--- config.mk ---
export PLATFORM = asap7
export DESIGN_NAME = vga_draw_scheduler
export DESIGN_NICKNAME = d
export VERILOG_FILES = /design/src/rtl/vga_draw_pkg.sv /design/src/rtl/vga_draw_scheduler_pixel_clip_reg.sv /design/src/rtl/vga_draw_scheduler.sv
export SDC_FILE = /design/constraint.sdc
export NUM_CORES = 1
export LEC_CHECK = 0
export ABC_AREA = 1
export BUFFER_PORTS_ARGS = -buffer_cell BUFx4_ASAP7_75t_R
export CAP_MARGIN = 20
export CORE_MARGIN = 1
export CORE_UTILIZATION = 40
export CORNER = TC
export DETAILED_ROUTE_END_ITERATION = 6
export PLACE_DENSITY = 0.69
export SETUP_SLACK_MARGIN = 30.0
export SKIP_LAST_GASP = 1
export SYNTH_ARGS = -nofsm -noshare
export SYNTH_HDL_FRONTEND = slang
export SYNTH_HIERARCHICAL = 1
export SYNTH_MINIMUM_KEEP_SIZE = 0
export SYNTH_SLANG_ARGS = --single-unit
--- constraint.sdc ---
# times in ps, capacitances in fF
create_clock -name clk -period 405 [get_ports clk]
set_input_delay 81 -clock clk [delete_from_list [all_inputs] [get_ports clk]]
set_output_delay 81 -clock clk [all_outputs]
set_load 2 [all_outputs]
--- src/rtl/vga_draw_pkg.sv ---
// Shared types and screen constants for the VGA draw scheduler.
package vga_draw_pkg;

  localparam int X_MAX = 160;
  localparam int Y_MAX = 120;

  typedef enum logic [2:0] {
    S_IDLE,
    S_CLEAR,
    S_DRAW,
    S_DONE,
    S_FAULT
  } state_e;

  typedef struct packed {
    logic [7:0] x;
    logic [6:0] y;
    logic [2:0] colour;
    logic       plot;
  } pixel_t;

  function automatic logic px_visible(input pixel_t p, input int x_lim, input int y_lim);
    return p.plot && (int'(p.x) < x_lim) && (int'(p.y) < y_lim);
  endfunction

endpackage

--- src/rtl/vga_draw_scheduler_pixel_clip_reg.sv ---
// Registered mux + screen clip for the shared VGA pixel port.
module pixel_clip_reg #(
  parameter int X_LIM = 160,
  parameter int Y_LIM = 120
) (
  input  logic                 clk,
  input  logic                 rst_n,
  input  vga_draw_pkg::pixel_t pix_a_i,
  input  vga_draw_pkg::pixel_t pix_b_i,
  input  logic                 en_i,
  input  logic                 sel_b_i,
  output vga_draw_pkg::pixel_t pix_o
);
  import vga_draw_pkg::*;

  pixel_t src_d;
  pixel_t pix_q;
  logic   keep_d;

  always_comb begin
    src_d  = sel_b_i ? pix_b_i : pix_a_i;
    keep_d = en_i && px_visible(src_d, X_LIM, Y_LIM);
  end

  // Coordinates and colour hold their last forwarded value whenever nothing is plotted.
  always_ff @(posedge clk) begin
    if (!rst_n) begin
      pix_q <= '0;
    end else if (keep_d) begin
      pix_q <= src_d;
    end else begin
      pix_q.plot <= 1'b0;
    end
  end

  assign pix_o = pix_q;

endmodule

--- src/rtl/vga_draw_scheduler.sv ---
// Sequences clear and draw engines and shares the VGA pixel port between them.
module vga_draw_scheduler #(
  parameter int X_MAX   = vga_draw_pkg::X_MAX,
  parameter int Y_MAX   = vga_draw_pkg::Y_MAX,
  parameter int TIMEOUT = 65535
) (
  input  logic        clk,
  input  logic        rst_n,
  input  logic        start,
  input  logic        skip_clear,
  output logic        done,
  output logic        error,
  output logic        clr_start,
  input  logic        clr_done,
  input  logic [7:0]  clr_x,
  input  logic [6:0]  clr_y,
  input  logic [2:0]  clr_colour,
  input  logic        clr_plot,
  output logic        drw_start,
  input  logic        drw_done,
  input  logic [7:0]  drw_x,
  input  logic [6:0]  drw_y,
  input  logic [2:0]  drw_colour,
  input  logic        drw_plot,
  output logic [7:0]  vga_x,
  output logic [6:0]  vga_y,
  output logic [2:0]  vga_colour,
  output logic        vga_plot,
  output logic [14:0] plot_count
);
  import vga_draw_pkg::*;

  localparam logic [15:0] WD_LAST = 16'(TIMEOUT - 1);
  localparam logic [14:0] CNT_MAX = '1;

  state_e      state_q, state_d;
  logic [15:0] wdog_q, wdog_d;
  logic [14:0] cnt_q;
  logic        clr_start_q, drw_start_q, done_q, error_q;
  pixel_t      clr_px, drw_px, vga_px;
  logic        fwd_en, fwd_drw;

  assign clr_px  = {clr_x, clr_y, clr_colour, clr_plot};
  assign drw_px  = {drw_x, drw_y, drw_colour, drw_plot};
  assign fwd_en  = (state_q == S_CLEAR) || (state_q == S_DRAW);
  assign fwd_drw = (state_q == S_DRAW);

  // An engine's done wins over a simultaneous watchdog expiry.
  always_comb begin
    state_d = state_q;
    wdog_d  = wdog_q;
    case (state_q)
      S_IDLE: begin
        if (start) begin
          wdog_d  = '0;
          state_d = skip_clear ? S_DRAW : S_CLEAR;
        end
      end
      S_CLEAR: begin
        if (clr_done) begin
          state_d = S_DRAW;
          wdog_d  = '0;
        end else if (wdog_q == WD_LAST) begin
          state_d = S_FAULT;
        end else begin
          wdog_d = wdog_q + 16'd1;
        end
      end
      S_DRAW: begin
        if (drw_done) begin
          state_d = S_DONE;
        end else if (wdog_q == WD_LAST) begin
          state_d = S_FAULT;
        end else begin
          wdog_d = wdog_q + 16'd1;
        end
      end
      S_DONE, S_FAULT: begin
        if (!start) state_d = S_IDLE;
      end
      default: state_d = S_IDLE;
    endcase
  end

  // Control outputs are registered from the next state so they line up with state_q.
  always_ff @(posedge clk) begin
    if (!rst_n) begin
      state_q     <= S_IDLE;
      wdog_q      <= '0;
      cnt_q       <= '0;
      clr_start_q <= 1'b0;
      drw_start_q <= 1'b0;
      done_q      <= 1'b0;
      error_q     <= 1'b0;
    end else begin
      state_q     <= state_d;
      wdog_q      <= wdog_d;
      clr_start_q <= (state_d == S_CLEAR);
      drw_start_q <= (state_d == S_DRAW);
      done_q      <= (state_d == S_DONE) || (state_d == S_FAULT);
      error_q     <= (state_d == S_FAULT);
      if ((state_q == S_IDLE) && start) begin
        cnt_q <= '0;
      end else if (vga_px.plot && (cnt_q != CNT_MAX)) begin
        cnt_q <= cnt_q + 15'd1;
      end
    end
  end

  pixel_clip_reg #(
    .X_LIM(X_MAX),
    .Y_LIM(Y_MAX)
  ) u_clip (
    .clk    (clk),
    .rst_n  (rst_n),
    .pix_a_i(clr_px),
    .pix_b_i(drw_px),
    .en_i   (fwd_en),
    .sel_b_i(fwd_drw),
    .pix_o  (vga_px)
  );

  assign clr_start  = clr_start_q;
  assign drw_start  = drw_start_q;
  assign done       = done_q;
  assign error      = error_q;
  assign plot_count = cnt_q;
  assign vga_x      = vga_px.x;
  assign vga_y      = vga_px.y;
  assign vga_colour = vga_px.colour;
  assign vga_plot   = vga_px.plot;

endmodule
--- asap7_excerpts/config.mk ---
# From asap7/config.mk (excerpt)
# A value set with ?= is a default, which the design's own settings replace.
export DONT_USE_CELLS          = *x1p*_ASAP7* *xp*_ASAP7*
export DONT_USE_CELLS          += SDF* ICG*
export PLACE_DENSITY ?= 0.60
export MIN_ROUTING_LAYER       ?= M2
export MIN_CLK_ROUTING_LAYER   ?= M4
export MAX_ROUTING_LAYER       ?= M7
--- asap7_excerpts/tech.lef ---
# From asap7/lef/asap7_tech_1x_201209.lef (excerpt)
LAYER M1
  TYPE ROUTING ;
  DIRECTION VERTICAL ;
  PITCH 0.036 ;
  WIDTH 0.018 ;
END M1
LAYER M2
  TYPE ROUTING ;
  DIRECTION HORIZONTAL ;
  WIDTH 0.018 ;
  PITCH 0.045 0.036 ;
END M2
LAYER M3
  TYPE ROUTING ;
  DIRECTION VERTICAL ;
  PITCH 0.036 ;
  WIDTH 0.018 ;
END M3
LAYER M4
  TYPE ROUTING ;
  DIRECTION HORIZONTAL ;
  PITCH 0.048 ;
  WIDTH 0.024 ;
END M4
LAYER M5
  TYPE ROUTING ;
  DIRECTION VERTICAL ;
  PITCH 0.048 ;
  WIDTH 0.024 ;
END M5
LAYER M6
  TYPE ROUTING ;
  DIRECTION HORIZONTAL ;
  PITCH 0.064 ;
  WIDTH 0.032 ;
END M6
LAYER M7
  TYPE ROUTING ;
  DIRECTION VERTICAL ;
  PITCH 0.064 ;
  WIDTH 0.032 ;
  TYPE ROUTING ;
  DIRECTION VERTICAL ;
END M7
# From asap7/lef/asap7sc7p5t_28_R_1x_220121a.lef (excerpt)
SITE asap7sc7p5t
  CLASS CORE ;
  SIZE 0.054 BY 0.270 ;
END asap7sc7p5t
--- asap7_excerpts/setRC.tcl ---
# From asap7/setRC.tcl (excerpt)
# Resistance in kohm and capacitance in fF, per um of wire. Final timing uses extracted values instead.
set_layer_rc -layer M2 -resistance 4.62311E-02 -capacitance 1.84542E-01
set_layer_rc -layer M3 -resistance 3.63251E-02 -capacitance 1.53955E-01
set_layer_rc -layer M4 -resistance 2.03083E-02 -capacitance 1.89434E-01
set_layer_rc -layer M5 -resistance 1.93005E-02 -capacitance 1.71593E-01
set_layer_rc -layer M6 -resistance 1.18619E-02 -capacitance 1.76146E-01
set_layer_rc -layer M7 -resistance 1.25311E-02 -capacitance 1.47030E-01
set_wire_rc -signal -resistance 3.23151E-02 -capacitance 1.73323E-01
set_wire_rc -clock -resistance 5.13971E-02 -capacitance 1.44549E-01
--- asap7_excerpts/cells.lib ---
/* An excerpt, not the whole library; the values are those that the flow read. Cells: for some kinds
   of gate, the type with the most total area after synthesis (run 1). It also covers part of the
   worst setup path after synthesis (run 1). Delay tables are given for some arcs of that path. Of
   an arc's conditions, only those that set its delay on the path are kept. Units and nominal
   conditions, the same in each file, are given once. Other cells, attributes and tables are
   omitted. */
/* asap7/lib/NLDM/asap7sc7p5t_AO_RVT_TT_nldm_211120.lib.gz */
library (asap7sc7p5t_AO_RVT_TT_nldm_211120) {
  delay_model : table_lookup;
  capacitive_load_unit (1,ff);
  leakage_power_unit : "1pW";
  time_unit : "1ps";
  voltage_unit : "1V";
  nom_temperature : 25;
  nom_voltage : 0.7;
  operating_conditions (PVT_0P7V_25C) {
    process : 1;
    temperature : 25;
    voltage : 0.7;
  }
  cell (AOI21x1_ASAP7_75t_R) {
    area : 0.11664;
    leakage_power () {
      value : 126.959;
    }
    pin (Y) {
      direction : output;
      function : "(!A1 * !B) + (!A2 * !B)";
      max_capacitance : 23.04;
    }
    pin (A1) {
      direction : input;
      capacitance : 1.11252;
    }
    pin (A2) {
      direction : input;
      capacitance : 0.963289;
    }
    pin (B) {
      direction : input;
      capacitance : 1.13437;
    }
  }
}
/* asap7/lib/NLDM/asap7sc7p5t_OA_RVT_TT_nldm_211120.lib.gz */
library (asap7sc7p5t_OA_RVT_TT_nldm_211120) {
  lu_table_template (delay_template_7x7_x1) {
    variable_1 : input_net_transition;
    variable_2 : total_output_net_capacitance;
  }
  cell (OAI21x1_ASAP7_75t_R) {
    area : 0.11664;
    leakage_power () {
      value : 140.085;
    }
    pin (Y) {
      direction : output;
      function : "(!A1 * !A2) + (!B)";
      max_capacitance : 46.08;
      timing () {
        related_pin : "B";
        timing_sense : negative_unate;
        timing_type : combinational;
        when : "(!A1 * A2)";
        cell_fall (delay_template_7x7_x1) {
          index_1 ("5, 10, 20, 40, 80, 160, 320");
          index_2 ("0.72, 1.44, 2.88, 5.76, 11.52, 23.04, 46.08");
          values ( \
            "8.22744, 10.3949, 14.5718, 22.8155, 39.2879, 71.8663, 137.19", \
            "9.81541, 11.8825, 16.1018, 24.424, 40.7615, 73.4679, 138.733", \
            "12.418, 15.0063, 19.373, 27.5656, 44.0847, 76.5652, 142.019", \
            "15.9785, 19.4435, 25.0625, 34.3845, 50.7779, 83.1818, 148.368", \
            "20.6534, 25.3402, 32.9824, 45.1841, 64.108, 96.8758, 162.109", \
            "26.772, 32.9743, 43.1117, 59.5788, 85.2036, 123.983, 189.428", \
            "34.6669, 42.8067, 56.4126, 78.2367, 112.787, 164.733, 242.815" \
          );
        }
      }
    }
    pin (A1) {
      direction : input;
      capacitance : 1.1124;
    }
    pin (A2) {
      direction : input;
      capacitance : 0.952497;
    }
    pin (B) {
      direction : input;
      capacitance : 1.25069;
    }
  }
}
/* asap7/lib/NLDM/asap7sc7p5t_SEQ_RVT_TT_nldm_220123.lib */
library (asap7sc7p5t_SEQ_RVT_TT_nldm_220123) {
  cell (DFFHQNx1_ASAP7_75t_R) {
    area : 0.2916;
    leakage_power () {
      value : 229.737;
    }
    pin (QN) {
      direction : output;
      function : "IQN";
      max_capacitance : 46.08;
    }
    pin (CLK) {
      direction : input;
      capacitance : 0.474736;
    }
    pin (D) {
      direction : input;
      capacitance : 0.558822;
    }
    ff (IQN,IQNN) {
      clocked_on : "CLK";
      next_state : "!D";
    }
  }
}
/* asap7/lib/NLDM/asap7sc7p5t_SIMPLE_RVT_TT_nldm_211120.lib.gz */
library (asap7sc7p5t_SIMPLE_RVT_TT_nldm_211120) {
  lu_table_template (delay_template_7x7_x1) {
    variable_1 : input_net_transition;
    variable_2 : total_output_net_capacitance;
  }
  cell (NAND2x2_ASAP7_75t_R) {
    area : 0.1458;
    pin (Y) {
      direction : output;
      function : "(!A) + (!B)";
      max_capacitance : 92.16;
      timing () {
        related_pin : "A";
        timing_sense : negative_unate;
        timing_type : combinational;
        cell_rise (delay_template_7x7_x1) {
          index_1 ("5, 10, 20, 40, 80, 160, 320");
          index_2 ("1.44, 2.88, 5.76, 11.52, 23.04, 46.08, 92.16");
          values ( \
            "10.308, 13.3441, 19.0595, 30.568, 53.4593, 99.1586, 190.513", \
            "12.0015, 14.9962, 20.89, 32.3737, 55.2773, 100.898, 192.259", \
            "15.6461, 18.69, 24.5359, 36.0475, 58.9927, 104.532, 195.885", \
            "21.1904, 25.2834, 32.0861, 43.7188, 66.3631, 112.205, 203.298", \
            "28.903, 34.6813, 43.8463, 58.3173, 81.7271, 126.992, 217.873", \
            "40.2223, 47.9293, 60.3941, 80.5302, 110.895, 157.637, 248.58", \
            "56.9282, 67.1518, 84.3181, 111.403, 153.341, 214.891, 310.729" \
          );
        }
      }
    }
    pin (A) {
      direction : input;
      capacitance : 1.92205;
    }
    pin (B) {
      direction : input;
      capacitance : 2.03952;
    }
  }
  cell (NAND3x1_ASAP7_75t_R) {
    area : 0.16038;
    leakage_power () {
      value : 116.986;
    }
    pin (Y) {
      direction : output;
      function : "(!A) + (!B) + (!C)";
      max_capacitance : 46.08;
    }
    pin (A) {
      direction : input;
      capacitance : 1.29358;
    }
    pin (B) {
      direction : input;
      capacitance : 1.26033;
    }
    pin (C) {
      direction : input;
      capacitance : 1.208;
    }
  }
  cell (NOR3x2_ASAP7_75t_R) {
    area : 0.2916;
    pin (Y) {
      direction : output;
      function : "(!A * !B * !C)";
      max_capacitance : 92.16;
      timing () {
        related_pin : "B";
        timing_sense : negative_unate;
        timing_type : combinational;
        cell_fall (delay_template_7x7_x1) {
          index_1 ("5, 10, 20, 40, 80, 160, 320");
          index_2 ("1.44, 2.88, 5.76, 11.52, 23.04, 46.08, 92.16");
          values ( \
            "10.6934, 13.2169, 18.0831, 27.6316, 46.542, 84.2516, 159.557", \
            "12.3146, 14.8671, 19.7299, 29.3453, 48.2533, 85.8795, 161.213", \
            "15.594, 18.2347, 23.1559, 32.7331, 51.7101, 89.3032, 164.609", \
            "20.7118, 24.1255, 30.0652, 39.98, 58.4802, 96.2762, 171.689", \
            "27.6613, 32.4881, 40.3157, 53.0198, 73.2638, 111.068, 186.024", \
            "37.7985, 44.1022, 54.3031, 71.8935, 98.6224, 140.036, 214.932", \
            "52.3274, 60.7868, 74.9478, 98.3399, 134.583, 189.674, 274.251" \
          );
        }
      }
    }
    pin (A) {
      direction : input;
      capacitance : 2.66285;
    }
    pin (B) {
      direction : input;
      capacitance : 2.60414;
    }
    pin (C) {
      direction : input;
      capacitance : 2.40228;
    }
  }
}
### After elaboration in Yosys (flattened, before gate mapping)

Cells that the tools add are included.

| storage, ports and cells | value |
|---|---|
| bits in registers | 57 |
| input port bits | 44 |

| operators by class | value |
|---|---|
| add/subtract/negate cells | 2 |
| magnitude comparators | 2 |
| equal/unequal tests | 12 |
| multiplexer cells | 13 |
| bitwise logic cells | 1 |
| reduce and logical (&&, ||, !) cells | 13 |

Operator list:

| kind | count |
|---|---|
| $mux 16 | 4 |
| $pmux 16 s3 | 1 |
| $mux 19 | 1 |
| $add 16x1->16 const B | 1 |
| $eq 16x16->1 const B | 1 |
| $add 15x1->15 const B | 1 |
| $mux 3 | 5 |
| $ne 15x15->1 const B | 1 |
| $eq 3x2->1 const B | 4 |
| $pmux 3 s4 | 1 |
| $lt 8x8->1 const B | 1 |
| $lt 7x7->1 const B | 1 |
| $eq 3x1->1 const B | 2 |
| $eq 3x3->1 const B | 2 |
| $logic_and 1x1->1 | 5 |
| $ne 2x2->1 const B | 2 |
| $reduce_or 2->1 | 2 |
| $logic_not 3->1 | 1 |
| $reduce_and 3->1 | 1 |
| $reduce_bool 3->1 | 1 |
| $logic_or 1x1->1 | 2 |
| $mux 2 | 1 |
| $reduce_and 2->1 | 1 |
| $not 1->1 | 1 |

### Longest topological paths before layout

Gate-level depths: netlist (run 1).

| logic depth | value |
|---|---|
| depth in word-level cells | 7 |
| depth in mapped cells | 12 |
| mapped depth without buffers | 9 |

### Modules after synthesis

Netlist (run 1), hierarchy kept.

By module, submodules not included:

| module | times used | cells each | area each (µm²) | sequential area each (µm²) |
|---|---|---|---|---|
| vga_draw_scheduler | 1 | 272 | 33.490 | 10.789 |
| pixel_clip_reg | 1 | 171 | 21.622 | 5.540 |

### Worst setup path after synthesis (run 1)

Ideal clock, no wire load.

| timing | value |
|---|---|
| kind | register -> register |
| from | reg state_q[2] |
| to | reg u_clip.pix_q, in the netlist u_clip/pix_o[0] |
| library setup time | 18.9 ps |
| arrival | 308.5 ps |
| required time | 386.1 ps |
| path slack | 77.6 ps |
| cell stages (with the launch flop) | 10 |
| buffers on the path | 2 |
| cell sequence | DFFHQNx1 INVx6 NOR3x2 BUFx12f NAND2x2 OAI21x1 AND2x4 NAND2x2 BUFx12f AND3x4 |

| between the ends | value |
|---|---|
| word-level cells in the longest chain between the ends | 7 |
| elaborated cells on any way between the ends | 10 |
| classes of those cells | 2 x order compare; 2 x eq/ne; 1 x mux; 5 x reduce/logical |

Ends and longest elaborated chain:

| item | line | source |
|---|---|---|
| from (decl) | vga_draw_scheduler.sv:36 | `state_e state_q, state_d;` |
| from (signal assigned) | vga_draw_scheduler.sv:96 | `state_q <= state_d;` |
| $eq 3x2->1 (*) | vga_draw_scheduler.sv:46 | `assign fwd_drw = (state_q == S_DRAW);` |
| via fwd_drw | vga_draw_scheduler.sv:41 | `logic fwd_en, fwd_drw;` |
| $mux 19 | vga_draw_scheduler_pixel_clip_reg.sv:21 | `src_d = sel_b_i ? pix_b_i : pix_a_i;` |
| $lt 8x8->1 | vga_draw_pkg.sv:23 | `return p.plot && (int'(p.x) < x_lim) && (int'(p.y) < y_lim);` |
| $logic_and 1x1->1 (2 in series) | vga_draw_pkg.sv:23 |  |
| $logic_and 1x1->1 | vga_draw_scheduler_pixel_clip_reg.sv:22 | `keep_d = en_i && px_visible(src_d, X_LIM, Y_LIM);` |
| $reduce_and 2->1 (no line) | -- |  |
| to (signal assigned) | vga_draw_scheduler_pixel_clip_reg.sv:30 | `pix_q <= src_d;` |
| to (decl) | vga_draw_scheduler_pixel_clip_reg.sv:17 | `pixel_t pix_q;` |

Mark *: on every way through the listed nets, which the timed path passes. The rest lies on a longest branch.
A chain may end at the register's enable or synchronous reset.

### Worst setup path after layout (run 1)

| timing | value |
|---|---|
| from | reg state_q[1] |
| to | reg u_clip.pix_q, in the netlist u_clip/pix_o[10] |

| between the ends | value |
|---|---|
| word-level cells in the longest chain between the ends | 6 |
| elaborated cells on any way between the ends | 9 |
| classes of those cells | 2 x order compare; 2 x eq/ne; 1 x mux; 4 x reduce/logical |

Ends and longest elaborated chain:

| item | line |
|---|---|
| $eq 3x2->1 (*) | vga_draw_scheduler.sv:46 |
| via fwd_drw | vga_draw_scheduler.sv:41 |
| $mux 19 | vga_draw_scheduler_pixel_clip_reg.sv:21 |
| $lt 8x8->1 | vga_draw_pkg.sv:23 |
| $logic_and 1x1->1 (2 in series) | vga_draw_pkg.sv:23 |
| $logic_and 1x1->1 | vga_draw_scheduler_pixel_clip_reg.sv:22 |

Marks and branches as above.

### Use of the excerpt's cells after synthesis (run 1)

Instances and area:

| library cell | count | area of all instances (µm²) |
|---|---|---|
| DFFHQNx1 | 56 | 16.330 |
| AOI21x1 | 39 | 4.549 |
| NAND3x1 | 27 | 4.330 |
| OAI21x1 | 33 | 3.849 |
| NAND2x2 | 9 | 1.312 |
| NOR3x2 | 2 | 0.583 |
| types not in the excerpt (32) | 277 | 24.159 |
| all cells | 443 | 55.112 |

### Slew, load and delay along the worst setup path after synthesis (run 1)

Ideal clock, no wire load.

| start of the path | value |
|---|---|
| kind | register -> register |
| clock arrival at the launching flip-flop | 0.0 ps |

Arcs:

| library cell | arc | edge in and out | input transition (ps) | load (fF) | arc delay (ps) |
|---|---|---|---|---|---|
| DFFHQNx1 | CLK -> QN | rise -> fall | 0.0 | 8.86 | 80.7 |
| INVx6 | A -> Y | fall -> rise | 72.4 | 5.55 | 21.6 |
| NOR3x2 | B -> Y | rise -> fall | 25.0 | 5.59 | 24.6 |
| BUFx12f | A -> Y | fall -> fall | 42.2 | 12.84 | 30.9 |
| NAND2x2 | A -> Y | fall -> rise | 14.1 | 1.25 | 13.1 |
| OAI21x1 | B -> Y | rise -> fall | 13.6 | 3.16 | 18.1 |
| AND2x4 | A -> Y | fall -> fall | 25.3 | 2.04 | 25.6 |
| NAND2x2 | B -> Y | fall -> rise | 8.7 | 13.48 | 34.3 |
| BUFx12f | A -> Y | rise -> rise | 66.9 | 12.33 | 32.6 |
| AND3x4 | C -> Y | rise -> rise | 16.3 | 0.56 | 27.1 |

| at the end point | value |
|---|---|
| arrival | 308.5 ps |
| required time | 386.1 ps |
| path slack | 77.6 ps |

==> metrics.md, run 1 <==
| Metric | Value |
|---|---|
| Outcome | `finished, final reports clean` |
| Post-Syn Nets | `487` |
| Clock skew | `between 6 and 7 ps` |
| Reg2Reg Capture Point | `u_clip/pix_o[10]$_SDFFE_PN0P_` |
| Top Ports | `82` |
| Finished Layout Cells | `617` |
| Yosys reg bits | `56` |
| Vias post-DR | `3720` |
| Die width | `13.7 µm` |
| CP Buf/Inv Count | `2` |
| Largest net degree at the start of global routing | `20` |
| Avg WL per Cell | `1.58 µm` |
| Critical-path cell list | `NOR3x2 > BUFx3 > AND2x2 > NOR2x1 > NAND2x1 > AOI21x1 > BUFx3 > NAND3x1 > AOI21x1` |
| Final slew viol count | `0` |
| Slew Limit Headroom | `32.2%` |
| Cell accounting for the most synthesized area | `DFFHQNx1` |
| Crit-path leading delay family | `simple AND/OR/NAND/NOR gates` |
| Post-Syn Instances | `443` |
| Worst hold start | `rst_n` |
| Core Box Area | `135 µm²` |
| Largest cells by area after synthesis | `DFFHQNx1 30%, AOI21x1 8.3%, NAND3x1 7.9%, OAI21x1 7.0%, NAND2x1 6.8%` |
| Fillers | `692` |
| Synth unique cells | `38` |
| RSZ-0062 raised after global routing | `no` |
| Worst Max-Slew Pin Slew | `217 ps` |
| Max Clock Freq | `2.83 GHz` |
| Power density over the cells | `6460 nW/µm²` |
| CTS Root Cell | `BUFx4` |
| Post-route ant nets | `0` |
| Fin nets | `574` |
| Clock Path Buffers | `2` |
| CP max stage delay | `just under 90 ps` |
| Die height | `13.7 µm` |
| Hold-fix buffers, CTS | `0` |
| DRT iter0 DRCs | `87` |
| Initial core utilization | `40.7%` |
| Setup_tns | `0 ps` |
| Vias per inst | `6.03` |
| R2R setup slack | `52 ps` |
| Sequential-to-total area share from yosys stat | `29.6%` |
| DR pass1 iterations | `3` |
| Num Clock Sinks | `56` |
| Post-Syn Area per Cell | `0.124 µm²` |
| GPL Wtd Cong | `approximately 0.52` |
| WS Path Type | `flip-flop to flip-flop` |
| Critical path fanouts, max | `19` |
| Synthesized area | `55.1 µm²` |
| PortBufs | `81` |
| Endpoints failing setup | `0` |
| Row Count | `43` |
| Minimum clock period | `353 ps` |
| Final Hold Viols | `0` |
| R2R depth | `9` |
| RR Startpoint | `state_q[1]$_SDFF_PN0_` |
| TritonCTS buffer count | `5` |
| First-pass GRT wire length | `1.64 mm` |
| Critical Path Slowest Stage Cell | `DFFHQNx1` |
| Die area | `between 150 and 200 µm²` |
| Clock Latency Late Sink | `64 ps` |
| Startpoint types | `flip-flop` |
| Reg clk slew, reported paths | `32 ps` |
| CP Capture Type | `flip-flop` |
| P_leak | `0.0606 µW` |
| Wirelength, routed | `973 µm` |
| Final hold slack | `49.7 ps` |
| MaxCap Viol Count | `0` |
| Layout area overhead | `19.4%` |
| Tcrit/Tclk final | `87.2%` |
| Hold EP | `wdog_q[8]$_SDFFE_PN0P_` |
| CP Data Required Time | `451 ps` |
| Overall Global Routing Usage | `between 6 and 7%` |
| Vias in the first global route | `3686` |
| Detailed placement HPWL | `789 µm` |
| TritonCTS clock tree | `done` |
| Yosys warnings | `33` |
| Remaining global-route overflow | `0` |
| Yosys top cell area share | `29.6%` |
| Share of post-route cells with drive strength above 1 | `33.9%` |
| Worst hold path cell count | `2` |
| Peak VDD IR | `between 2 and 2.5 mV` |
| Diode count | `0` |
| Worst Hold Class | `primary input to flip-flop` |
| Placed insts | `603` |
| CP arrival | `~400 ps` |
| DRC Markers | `0` |
| H-tree levels | `2` |
[synth_stat cells, drive strengths merged]
cell type	n
AND2	25
AND3	11
AND4	5
AO21	22
AOI21	39
AOI211	1
AOI22	1
AOI221	1
BUF	14
DFFHQN	56
INV	85
NAND2	52
NAND3	29
NOR2	41
NOR3	5
OA21	6
OAI21	33
OR2	5
OR3	3
OR4	3
OR5	1
XOR2	5
[layout make-up]
type	count	area, µm²	area share [%]
Timing Repair Buffer	94	9.40	14.3
Tap cell	86	2.51	3.81
Multi-Input combinational cell	288	32.5	49.4
Sequential cell	56	16.3	24.8
Clock buffer	5	0.510	0.775
Inverter	85	4.04	6.14
Clock inverter	3	0.525	0.797
[worst max path at each step]
stage	slack, ps	from	cells past startpoint	endpoint
2_1_floorplan	78	state_q[2]$_SDFF_PN0_	9	u_clip/pix_o[0]$_SDFF_PN0_
3_3_place_gp	40	state_q[1]$_SDFF_PN0_	8	u_clip/pix_o[0]$_SDFF_PN0_
3_5_place_dp	37	state_q[1]$_SDFF_PN0_	8	u_clip/pix_o[0]$_SDFF_PN0_
4_1_cts	36	state_q[1]$_SDFF_PN0_	9	u_clip/pix_o[10]$_SDFFE_PN0P_
5_1_grt	39	state_q[1]$_SDFF_PN0_	8	u_clip/pix_o[9]$_SDFFE_PN0P_
6_report	52	state_q[1]$_SDFF_PN0_	9	u_clip/pix_o[10]$_SDFFE_PN0P_
[sequential cells by signal, summed over array words and instances, names as in the netlist]
register      count
done              1
state_q           3
plot_count       15
drw_start         1
wdog_q           16
clr_start         1
u_clip/pix_o     19
[per-stage QoR]
stage               cell area, µm²  utilization [%]  total power, µW  setup WS (ps)
finish                        65.8             48.6              425           52.0
detailed placement            64.3             47.5              342           37.3
global placement              64.3             47.5              341           40.2
floorplan                     55.1                -              320           77.6
global route                  65.8             48.6              440           38.8
CTS                           65.3             48.2              425           35.9
[what timing repair did]
action,4_1_cts,5_1_grt
endpoints found under the hold margin,0,0
endpoints found under the setup margin,0,19
gates resized for setup,0,0
setup buffers,0,6
[layout by cell type (no fill, tap or decap), drive strengths merged]
cell type / instances
AND4: 5
OA21: 6
OR2: 5
AOI211: 1
AO21: 22
DFFHQN: 56
NOR2: 41
OR4: 3
CKINVDC: 1
OAI21: 33
OR3: 3
NOR3: 5
AND3: 11
INV: 87
NAND2: 52
BUF: 99
AOI21: 39
AOI22: 1
AND2: 25
AOI221: 1
NAND3: 29
XOR2: 5
OR5: 1
[metal layers]
layer | wire (µm) | share of wire, % | global-route usage [%] | vias to the layer above
M7 | 0 | 0 | 0 | -
M6 | 0 | 0 | 0 | 0
M5 | 48 | 4.9 | 2.65 | 0
M4 | 47 | 4.8 | 1.79 | 56
M3 | 489 | 50 | 13.2 | 128
M2 | 387 | 40 | 14.2 | 1963
M1 | - | - | - | 1573
[worst register-to-register path, stage by stage, from the launching register on]
cell      delay, ps
DFFHQNx1         89
NOR3x2           50
BUFx3            43
AND2x2           27
NOR2x1           12
NAND2x1          11
AOI21x1          12
BUFx3            47
NAND3x1          31
AOI21x1          16
[where the power goes]
group / switching, µW / total (µW) / internal [µW]
logic: 93.4 / 157 / 63.6
registers: 4.88 / 181 / 176
clock network: 59.5 / 87.3 / 27.8
[kinds of logic after synthesis]
group / Yosys count / share of synthesized area (%)
flip-flops: 56 / 29.6
AND/OR/NAND/NOR: 180 / 36.7
buffers and inverters: 99 / 11.4
XOR/XNOR: 5 / 1.46
AO/OA/AOI/OAI: 103 / 20.9
(Power assumes the default switching activity.)
==> run 2, diff against run 1 <==
--- a/config.mk
+++ b/config.mk
@@ -17,6 +17,4 @@
 export SKIP_LAST_GASP = 1
 export SYNTH_ARGS = -nofsm -noshare
 export SYNTH_HDL_FRONTEND = slang
-export SYNTH_HIERARCHICAL = 1
-export SYNTH_MINIMUM_KEEP_SIZE = 0
 export SYNTH_SLANG_ARGS = --single-unit
==> constraint.sdc (replaced) <==
# times in ps, capacitances in fF
create_clock -name clk -period 329 [get_ports clk]
set_input_delay 65.8 -clock clk [delete_from_list [all_inputs] [get_ports clk]]
set_output_delay 65.8 -clock clk [all_outputs]
set_load 2 [all_outputs]
==> metrics.md, run 2 <==
| Metric | Value |
|---|---|
| Outcome | `finished, final reports clean` |
| Post-Syn Area per Cell | `0.121 µm² (-3.1%)` |
| Synth Flop Type | `DFFHQNx1` |
| Max Clock Freq | `3.32 GHz (+17%)` |
| DRC Markers | `0 (unchanged)` |
| Commonest non-fill, non-tap cells in the layout | `86 x BUFx4, 75 x INVx1, 56 x DFFHQNx1` |
| Yosys top cell area share | `30.2% (+0.59 points)` |
| Die area | `186 µm² (-1.7%)` |
| Crit-path leading delay family | `simple AND/OR/NAND/NOR gates` |
| Largest cells by area after synthesis | `DFFHQNx1 30%, AOI21x1 9.5%, OAI21x1 8.9%, NAND2x1 7.0%, NAND3x1 6.2%` |
| RR Startpoint | `state_q[1]$_SDFF_PN0_` |
| Post-Syn Nets | `492 (+1.0%)` |
| Clock skew | `4.74 ps (-1.73 ps)` |
| Avg WL per Cell | `1.68 µm (+6.8%)` |
| Setup_tns | `0 ps (unchanged)` |
| RSZ-0062 raised after global routing | `yes` |
| Worst Hold Class | `primary input to flip-flop` |
| H-tree levels | `2 (unchanged)` |
| Worst Max-Slew Pin Slew | `116 ps (-101 ps)` |
| Largest register FFs | `19 (unchanged)` |
| Post-synth ARST share | `0% (unchanged)` |
| Peak VDD IR | `2.78 mV (+38%)` |
| Power density over the cells | `7940 nW/µm² (+23%)` |
| Die width | `13.6 µm (-0.84%)` |
| Fin nets | `601 (+4.7%)` |
| Wirelength, routed | `1.08 mm (+11%)` |
| MaxCap Viol Count | `0 (unchanged)` |
| Yosys warnings | `1 (-97%)` |
| TritonCTS buffer count | `5 (unchanged)` |
| Post-route ant nets | `0 (unchanged)` |
| CP arrival | `349 ps (-50 ps)` |
| Largest net degree at the start of global routing | `27 (+35%)` |
| Row Count | `42 (-2.3%)` |
| Core Box Area | `131 µm² (-3.2%)` |
| Startpoint types | `flip-flop` |
| DR pass1 iterations | `3 (unchanged)` |
| Most used cell, CP | `NAND2x2` |
| TritonCTS clock tree | `done` |
| DRT iter0 DRCs | `45 (-48%)` |
| Reg clk slew, reported paths | `31 ps (about the same)` |
| Post-Syn Instances | `448 (+1.1%)` |
| Critical Path Slowest Stage Cell | `DFFHQNx1` |
| Overall Global Routing Usage | `7.32% (+0.80 points)` |
| First-pass GRT wire length | `1.73 mm (+5.4%)` |
| Vias in the first global route | `3820 (+3.6%)` |
| CTS Root Cell | `BUFx4` |
| Endpoints failing setup | `0 (unchanged)` |
| Detailed placement HPWL | `850 µm (+7.7%)` |
| Clock Latency Late Sink | `62 ps (-2 ps)` |
| Hold-fix buffers, CTS | `0 (unchanged)` |
| Diode count | `0 (unchanged)` |
| Final Hold Viols | `0 (unchanged)` |
| GPL Wtd Cong | `0.535 (+2.2%)` |
| Layout area overhead | `25.3%` |
| Critical-path cell list | `INVx2 > NAND2x2 > NOR2x2 > BUFx4f > OAI21x1 > NOR2x1 > NAND2x2 > BUFx6f > NAND3x1 > AOI21x1` |
| P_leak | `0.0656 µW (+8.2%)` |
| Tcrit/Tclk final | `91.6% (+4.4 points)` |
| Sequential-to-total area share from yosys stat | `30.2% (+0.59 points)` |
| Critical path fanouts, max | `8 (-11)` |
| CP Launch Point | `state_q[1]$_SDFF_PN0_` |
| Synth unique cells | `34 (-11%)` |
| Top cells by count, synth | `76 x INVx1, 56 x DFFHQNx1, 44 x AOI21x1` |
| Clock Path Buffers | `2 (unchanged)` |
| Synthesized area | `54.0 µm² (-2.0%)` |
| Share of post-route cells with drive strength above 1 | `34.1% (+0.15 points)` |
| Final slew viol count | `0 (unchanged)` |
| Reg2Reg Capture Point | `u_clip.pix_o[1]$_SDFFE_PN0P_` |
| CP max stage delay | `63 ps (-26 ps)` |
| PortBufs | `81 (unchanged)` |
| Vias per inst | `6.10 (+1.2%)` |
| Cell accounting for the most synthesized area | `DFFHQNx1` |
| Most repeated cell in the gate-level netlist after synthesis | `INVx1` |
| CP Buf/Inv Count | `3 (+1)` |
| CP Capture Type | `flip-flop` |
| Remaining global-route overflow | `0 (unchanged)` |
| Initial core utilization | `41.2% (+0.54 points)` |
| Die height | `13.6 µm (-0.84%)` |
| Top Ports | `82 (unchanged)` |
| Slew Limit Headroom | `63.8% (+32 points)` |
| Vias post-DR | `3918 (+5.3%)` |
| WS Path Type | `flip-flop to flip-flop` |
| WP depth | `10 (+1)` |
| Minimum clock period | `301 ps (-51.7 ps)` |
| Yosys reg bits | `56 (unchanged)` |
| Critical Path End | `u_clip.pix_o[1]$_SDFFE_PN0P_` |
| CP Data Required Time | `376 ps (-74 ps)` |
| R2R depth | `10 (+1)` |
| Commonest non-fill, non-tap cell in the layout | `BUFx4` |
| Num Clock Sinks | `56 (unchanged)` |
| Final hold slack | `35.8 ps (-13.9 ps)` |
| R2R setup slack | `28 ps (-24 ps)` |
run 2: kinds of logic (layout without fill, tap and decap cells):
family	count (synthesis)	in the layout	share of synthesized area, %
simple gates	166	166	31.5
compound gates	113	113	23.7
xor+xnor	10	10	2.97
flops	56	56	30.2
buf+inv	103	213	11.6
run 2: how the worst min path moves through the flow:
stage / start / endpoint / slack (ps) / depth (start not counted)
after floorplan: wdog_q[11]$_SDFFE_PN0P_ / wdog_q[11]$_SDFFE_PN0P_ / 54 / 1
after global placement: wdog_q[11]$_SDFFE_PN0P_ / wdog_q[11]$_SDFFE_PN0P_ / 56 / 1
after detailed placement: wdog_q[11]$_SDFFE_PN0P_ / wdog_q[11]$_SDFFE_PN0P_ / 56 / 1
after CTS: rst_n / state_q[1]$_SDFF_PN0_ / 34 / 3
after global routing: rst_n / wdog_q[8]$_SDFFE_PN0P_ / 33 / 2
final: rst_n / state_q[1]$_SDFF_PN0_ / 36 / 3
run 2: cell type report:
| class | instances | area [µm²] |
|---|---|---|
| clock buffer | 6 | 0.714 |
| clock inverter | 2 | 0.219 |
| sequential | 56 | 16.3 |
| timing repair buffer | 120 | 12.3 |
| timing repair inverter | 1 | 0.0729 |
| multi-input combinational | 289 | 31.8 |
| inverter | 84 | 3.86 |
| fill | 711 | 63.4 |
| tap | 84 | 2.45 |
run 2: where the power goes:
part | leakage (µW) | internal, µW | total (µW) | switching [µW]
clock | 0.00119 | 44.8 | 116 | 70.8
combinational | 0.0521 | 89.0 | 202 | 113
sequential | 0.0123 | 216 | 220 | 4.45
run 2: worst register-to-register path, delay by kind of cell, from the launching register on:
family	cells	stage delay, ps
AND/OR/NAND/NOR	5	114
buffers and inverters	3	77
flip-flops	1	63
AO/OA/AOI/OAI	2	34
run 2: what timing repair did:
action | in CTS | in global routing
hold endpoints to repair | 0 | 0
setup endpoints to repair | 41 | 45
pin swaps | 1 | 15
resized for setup | 9 | 13
gates cloned | 1 | 2
setup buffers | 12 | 10
run 2: stage by stage:
| step | power (µW) | util, % | worst slack [ps] | instances | instance area (µm²) |
|---|---|---|---|---|---|
| 2_1_floorplan | 371 | - | 32.0 | 448 | 54.0 |
| 3_3_place_gp | 401 | 48.7 | 4.77 | 609 | 63.8 |
| 3_5_place_dp | 402 | 48.7 | -1.23 | 609 | 63.8 |
| 4_1_cts | 526 | 50.5 | 29.7 | 630 | 66.2 |
| 5_1_grt | 556 | 51.6 | 16.4 | 642 | 67.7 |
| 6_report | 537 | 51.6 | 27.7 | 642 | 67.7 |
run 2: metal layers:
layer	wire (µm)	track usage [%]
M3	547	15.3
M2	405	15.2
M6	0	0
M4	78	2.43
M7	0	0
M5	50	2.65
==> run 3, diff against run 2 <==
--- a/config.mk
+++ b/config.mk
@@ -8,7 +8,7 @@
 export ABC_AREA = 1
 export BUFFER_PORTS_ARGS = -buffer_cell BUFx4_ASAP7_75t_R
 export CAP_MARGIN = 20
-export CORE_MARGIN = 1
+export CORE_MARGIN = 2.5
 export CORE_UTILIZATION = 40
 export CORNER = TC
 export DETAILED_ROUTE_END_ITERATION = 6
==> metrics.md, run 3 (synthesized netlist as in run 2, its figures left out) <==
| Metric | Value |
|---|---|
| Critical path fanouts, max | `7 (-1)` |
| Setup_tns | `0 ps (unchanged)` |
| Largest net degree at the start of global routing | `27 (unchanged)` |
| Post-route ant nets | `0 (unchanged)` |
| Endpoints failing setup | `0 (unchanged)` |
| Final hold slack | `34.6 ps (-1.20 ps)` |
| Diode count | `0 (unchanged)` |
| Die width | `16.6 µm (+22%)` |
| Design area | `67.3 µm² (-0.50%)` |
| Switching part of the total | `35.1% (+0.11 points)` |
| Final Hold Viols | `0 (unchanged)` |
| Internal power | `349 µW (-0.11%)` |
| R2R depth | `9 (-1)` |
| Remaining global-route overflow | `0 (unchanged)` |
| DRC Markers | `0 (unchanged)` |
| TritonCTS clock tree | `done` |
| RSZ-0062 raised after global routing | `yes` |
| Commonest non-fill, non-tap cells in the layout | `86 x BUFx4, 75 x INVx1, 56 x DFFHQNx1` |
| Row Count | `42 (unchanged)` |
| Num Clock Sinks | `56 (unchanged)` |
| Clock Path Buffers | `2 (unchanged)` |
| Final Core Density | `51.4% (-0.26 points)` |
| Vias in the first global route | `3806 (-0.37%)` |
| Die area | `276 µm² (+49%)` |
| Final slew viol count | `0 (unchanged)` |
| DRT iter0 DRCs | `72 (+60%)` |
| Clock skew | `5.27 ps (+0.535 ps)` |
| MaxCap Viol Count | `0 (unchanged)` |
| Commonest non-fill, non-tap cell in the layout | `BUFx4` |
| Core Box Area | `131 µm² (unchanged)` |
| Max Clock Freq | `3.38 GHz (+1.8%)` |
| TritonCTS buffer count | `5 (unchanged)` |
| Reg clk slew, reported paths | `32 ps (+2 ps)` |
| PortBufs | `81 (unchanged)` |
| Outcome | `finished, final reports clean` |
| Fillers | `679 (-4.5%)` |
| Worst hold path cell count | `3 (unchanged)` |
| Clock Latency Late Sink | `63 ps (about the same)` |
| GPL Wtd Cong | `0.538 (+0.62%)` |
| Top Ports | `82 (unchanged)` |
| Power density over the cells | `7980 nW/µm² (+0.55%)` |
| Vias post-DR | `3881 (-0.94%)` |
| Multi-input gate area | `31.6 µm² (-0.64%)` |
| Worst Hold Class | `primary input to flip-flop` |
| Post-DP Area | `63.8 µm² (unchanged)` |
| DR pass1 iterations | `4 (+1)` |
| CP arrival | `346 ps (-3 ps)` |
| Register area | `16.3 µm² (unchanged)` |
| WS Path Type | `flip-flop to flip-flop` |
| Sequential power share | `40.9% (about the same)` |
| CP Data Required Time | `379 ps (+2 ps)` |
| Layout area overhead | `24.6%` |
| P_leak | `0.0651 µW (-0.72%)` |
| H-tree levels | `2 (unchanged)` |
| Power consumption | `538 µW (about the same)` |
| Net Sw Power | `189 µW (+0.36%)` |
| Peak VDD IR | `2.26 mV (-19%)` |
| Comb power frac | `37.4% (about the same)` |
| Avg WL per Cell | `1.85 µm (+10%)` |
| First-pass GRT wire length | `1.89 mm (+9.1%)` |
| Slew Limit Headroom | `63.7% (-0.077 points)` |
| Overall Global Routing Usage | `5.24% (-2.1 points)` |
| Fin nets | `599 (-0.33%)` |
| Initial core utilization | `41.2% (unchanged)` |
| Minimum clock period | `296 ps (-5.20 ps)` |
| Worst Max-Slew Pin Slew | `116 ps (+0.245 ps)` |
| Detailed placement HPWL | `953 µm (+12%)` |
| Share of post-route cells with drive strength above 1 | `33.3% (-0.78 points)` |
| CTS Root Cell | `BUFx4` |
| Clock network fraction of total power | `21.8% (+0.3 points)` |
| Tcrit/Tclk final | `90.0% (-1.6 points)` |
| Die height | `16.6 µm (+22%)` |
| Vias per inst | `6.06 (-0.63%)` |
| Largest register FFs | `19 (unchanged)` |
| CP Capture Type | `flip-flop` |
| Startpoint types | `flip-flop` |
| Wirelength, routed | `1.19 mm (+9.6%)` |
run 3: changes by cell type in the layout (fill, tap and decap cells not counted), moves of 2 or more:
cell	before	now
AND2x2	18	21
AND2x4	3	0
BUFx10	1	3
BUFx4f	4	2
BUFx6f	8	4
NOR2x1	36	39
NOR2x2	7	5
run 3: metrics by stage:
stage	cells	setup slack, ps
2_1_floorplan	448	32.0
3_3_place_gp	609	17.9
3_5_place_dp	609	11.7
4_1_cts	625	30.4
5_1_grt	640	24.6
6_report	640	32.9
run 3: power groups by stage:
stage | logic, µW | registers (µW) | clock network (µW)
2_1_floorplan | 142 | 229 | 0
3_3_place_gp | 176 | 229 | 0
3_5_place_dp | 177 | 229 | 0
4_1_cts | 183 | 220 | 119
5_1_grt | 211 | 220 | 125
6_report | 201 | 220 | 117
run 3: layout make-up:
cell class                 count  share of cell area [%]
clock buffer                   6                    1.06
clock inverter                 2                   0.325
inverter                      84                    5.74
multi-input combinational    290                    46.9
sequential                    56                    24.2
tap                           84                    3.64
timing repair buffer         118                    18.1
run 3: repair_timing:
item / CTS / global route
setup buffers: 7 / 14
setup endpoints to repair: 39 / 38
gates resized for setup: 2 / 12
hold buffers: 0 / 0
pin swaps: 0 / 4
gates cloned: 1 / 1
run 3: per-layer routing:
layer,track usage [%],wire length (µm),part of all wire (%)
M7,0,0,0
M6,0,0,0
M5,2.23,74,6.2
M4,2.16,98,8.3
M3,10.5,574,48
M2,10.6,438,37
run 3: path summary, 6_finish.rpt:
check	from	end	slack, ps
worst max-delay path	state_q[0]$_SDFF_PN0_	wdog_q[2]$_SDFFE_PN0P_	33
worst min-delay path	rst_n	state_q[1]$_SDFF_PN0_	35
worst max register to register	state_q[0]$_SDFF_PN0_	wdog_q[2]$_SDFFE_PN0P_	33
worst min register to register	wdog_q[11]$_SDFFE_PN0P_	wdog_q[11]$_SDFFE_PN0P_	55
run 3: worst max-delay path: stages, from the launching register on:
cell and delay, ps:
DFFHQNx1 66, INVx2 26, AND3x1 38, INVx1 14
NAND2x1 13, OAI21x1 22, BUFx3 31, OR3x1 35
AND2x2 27, NOR2x2 10
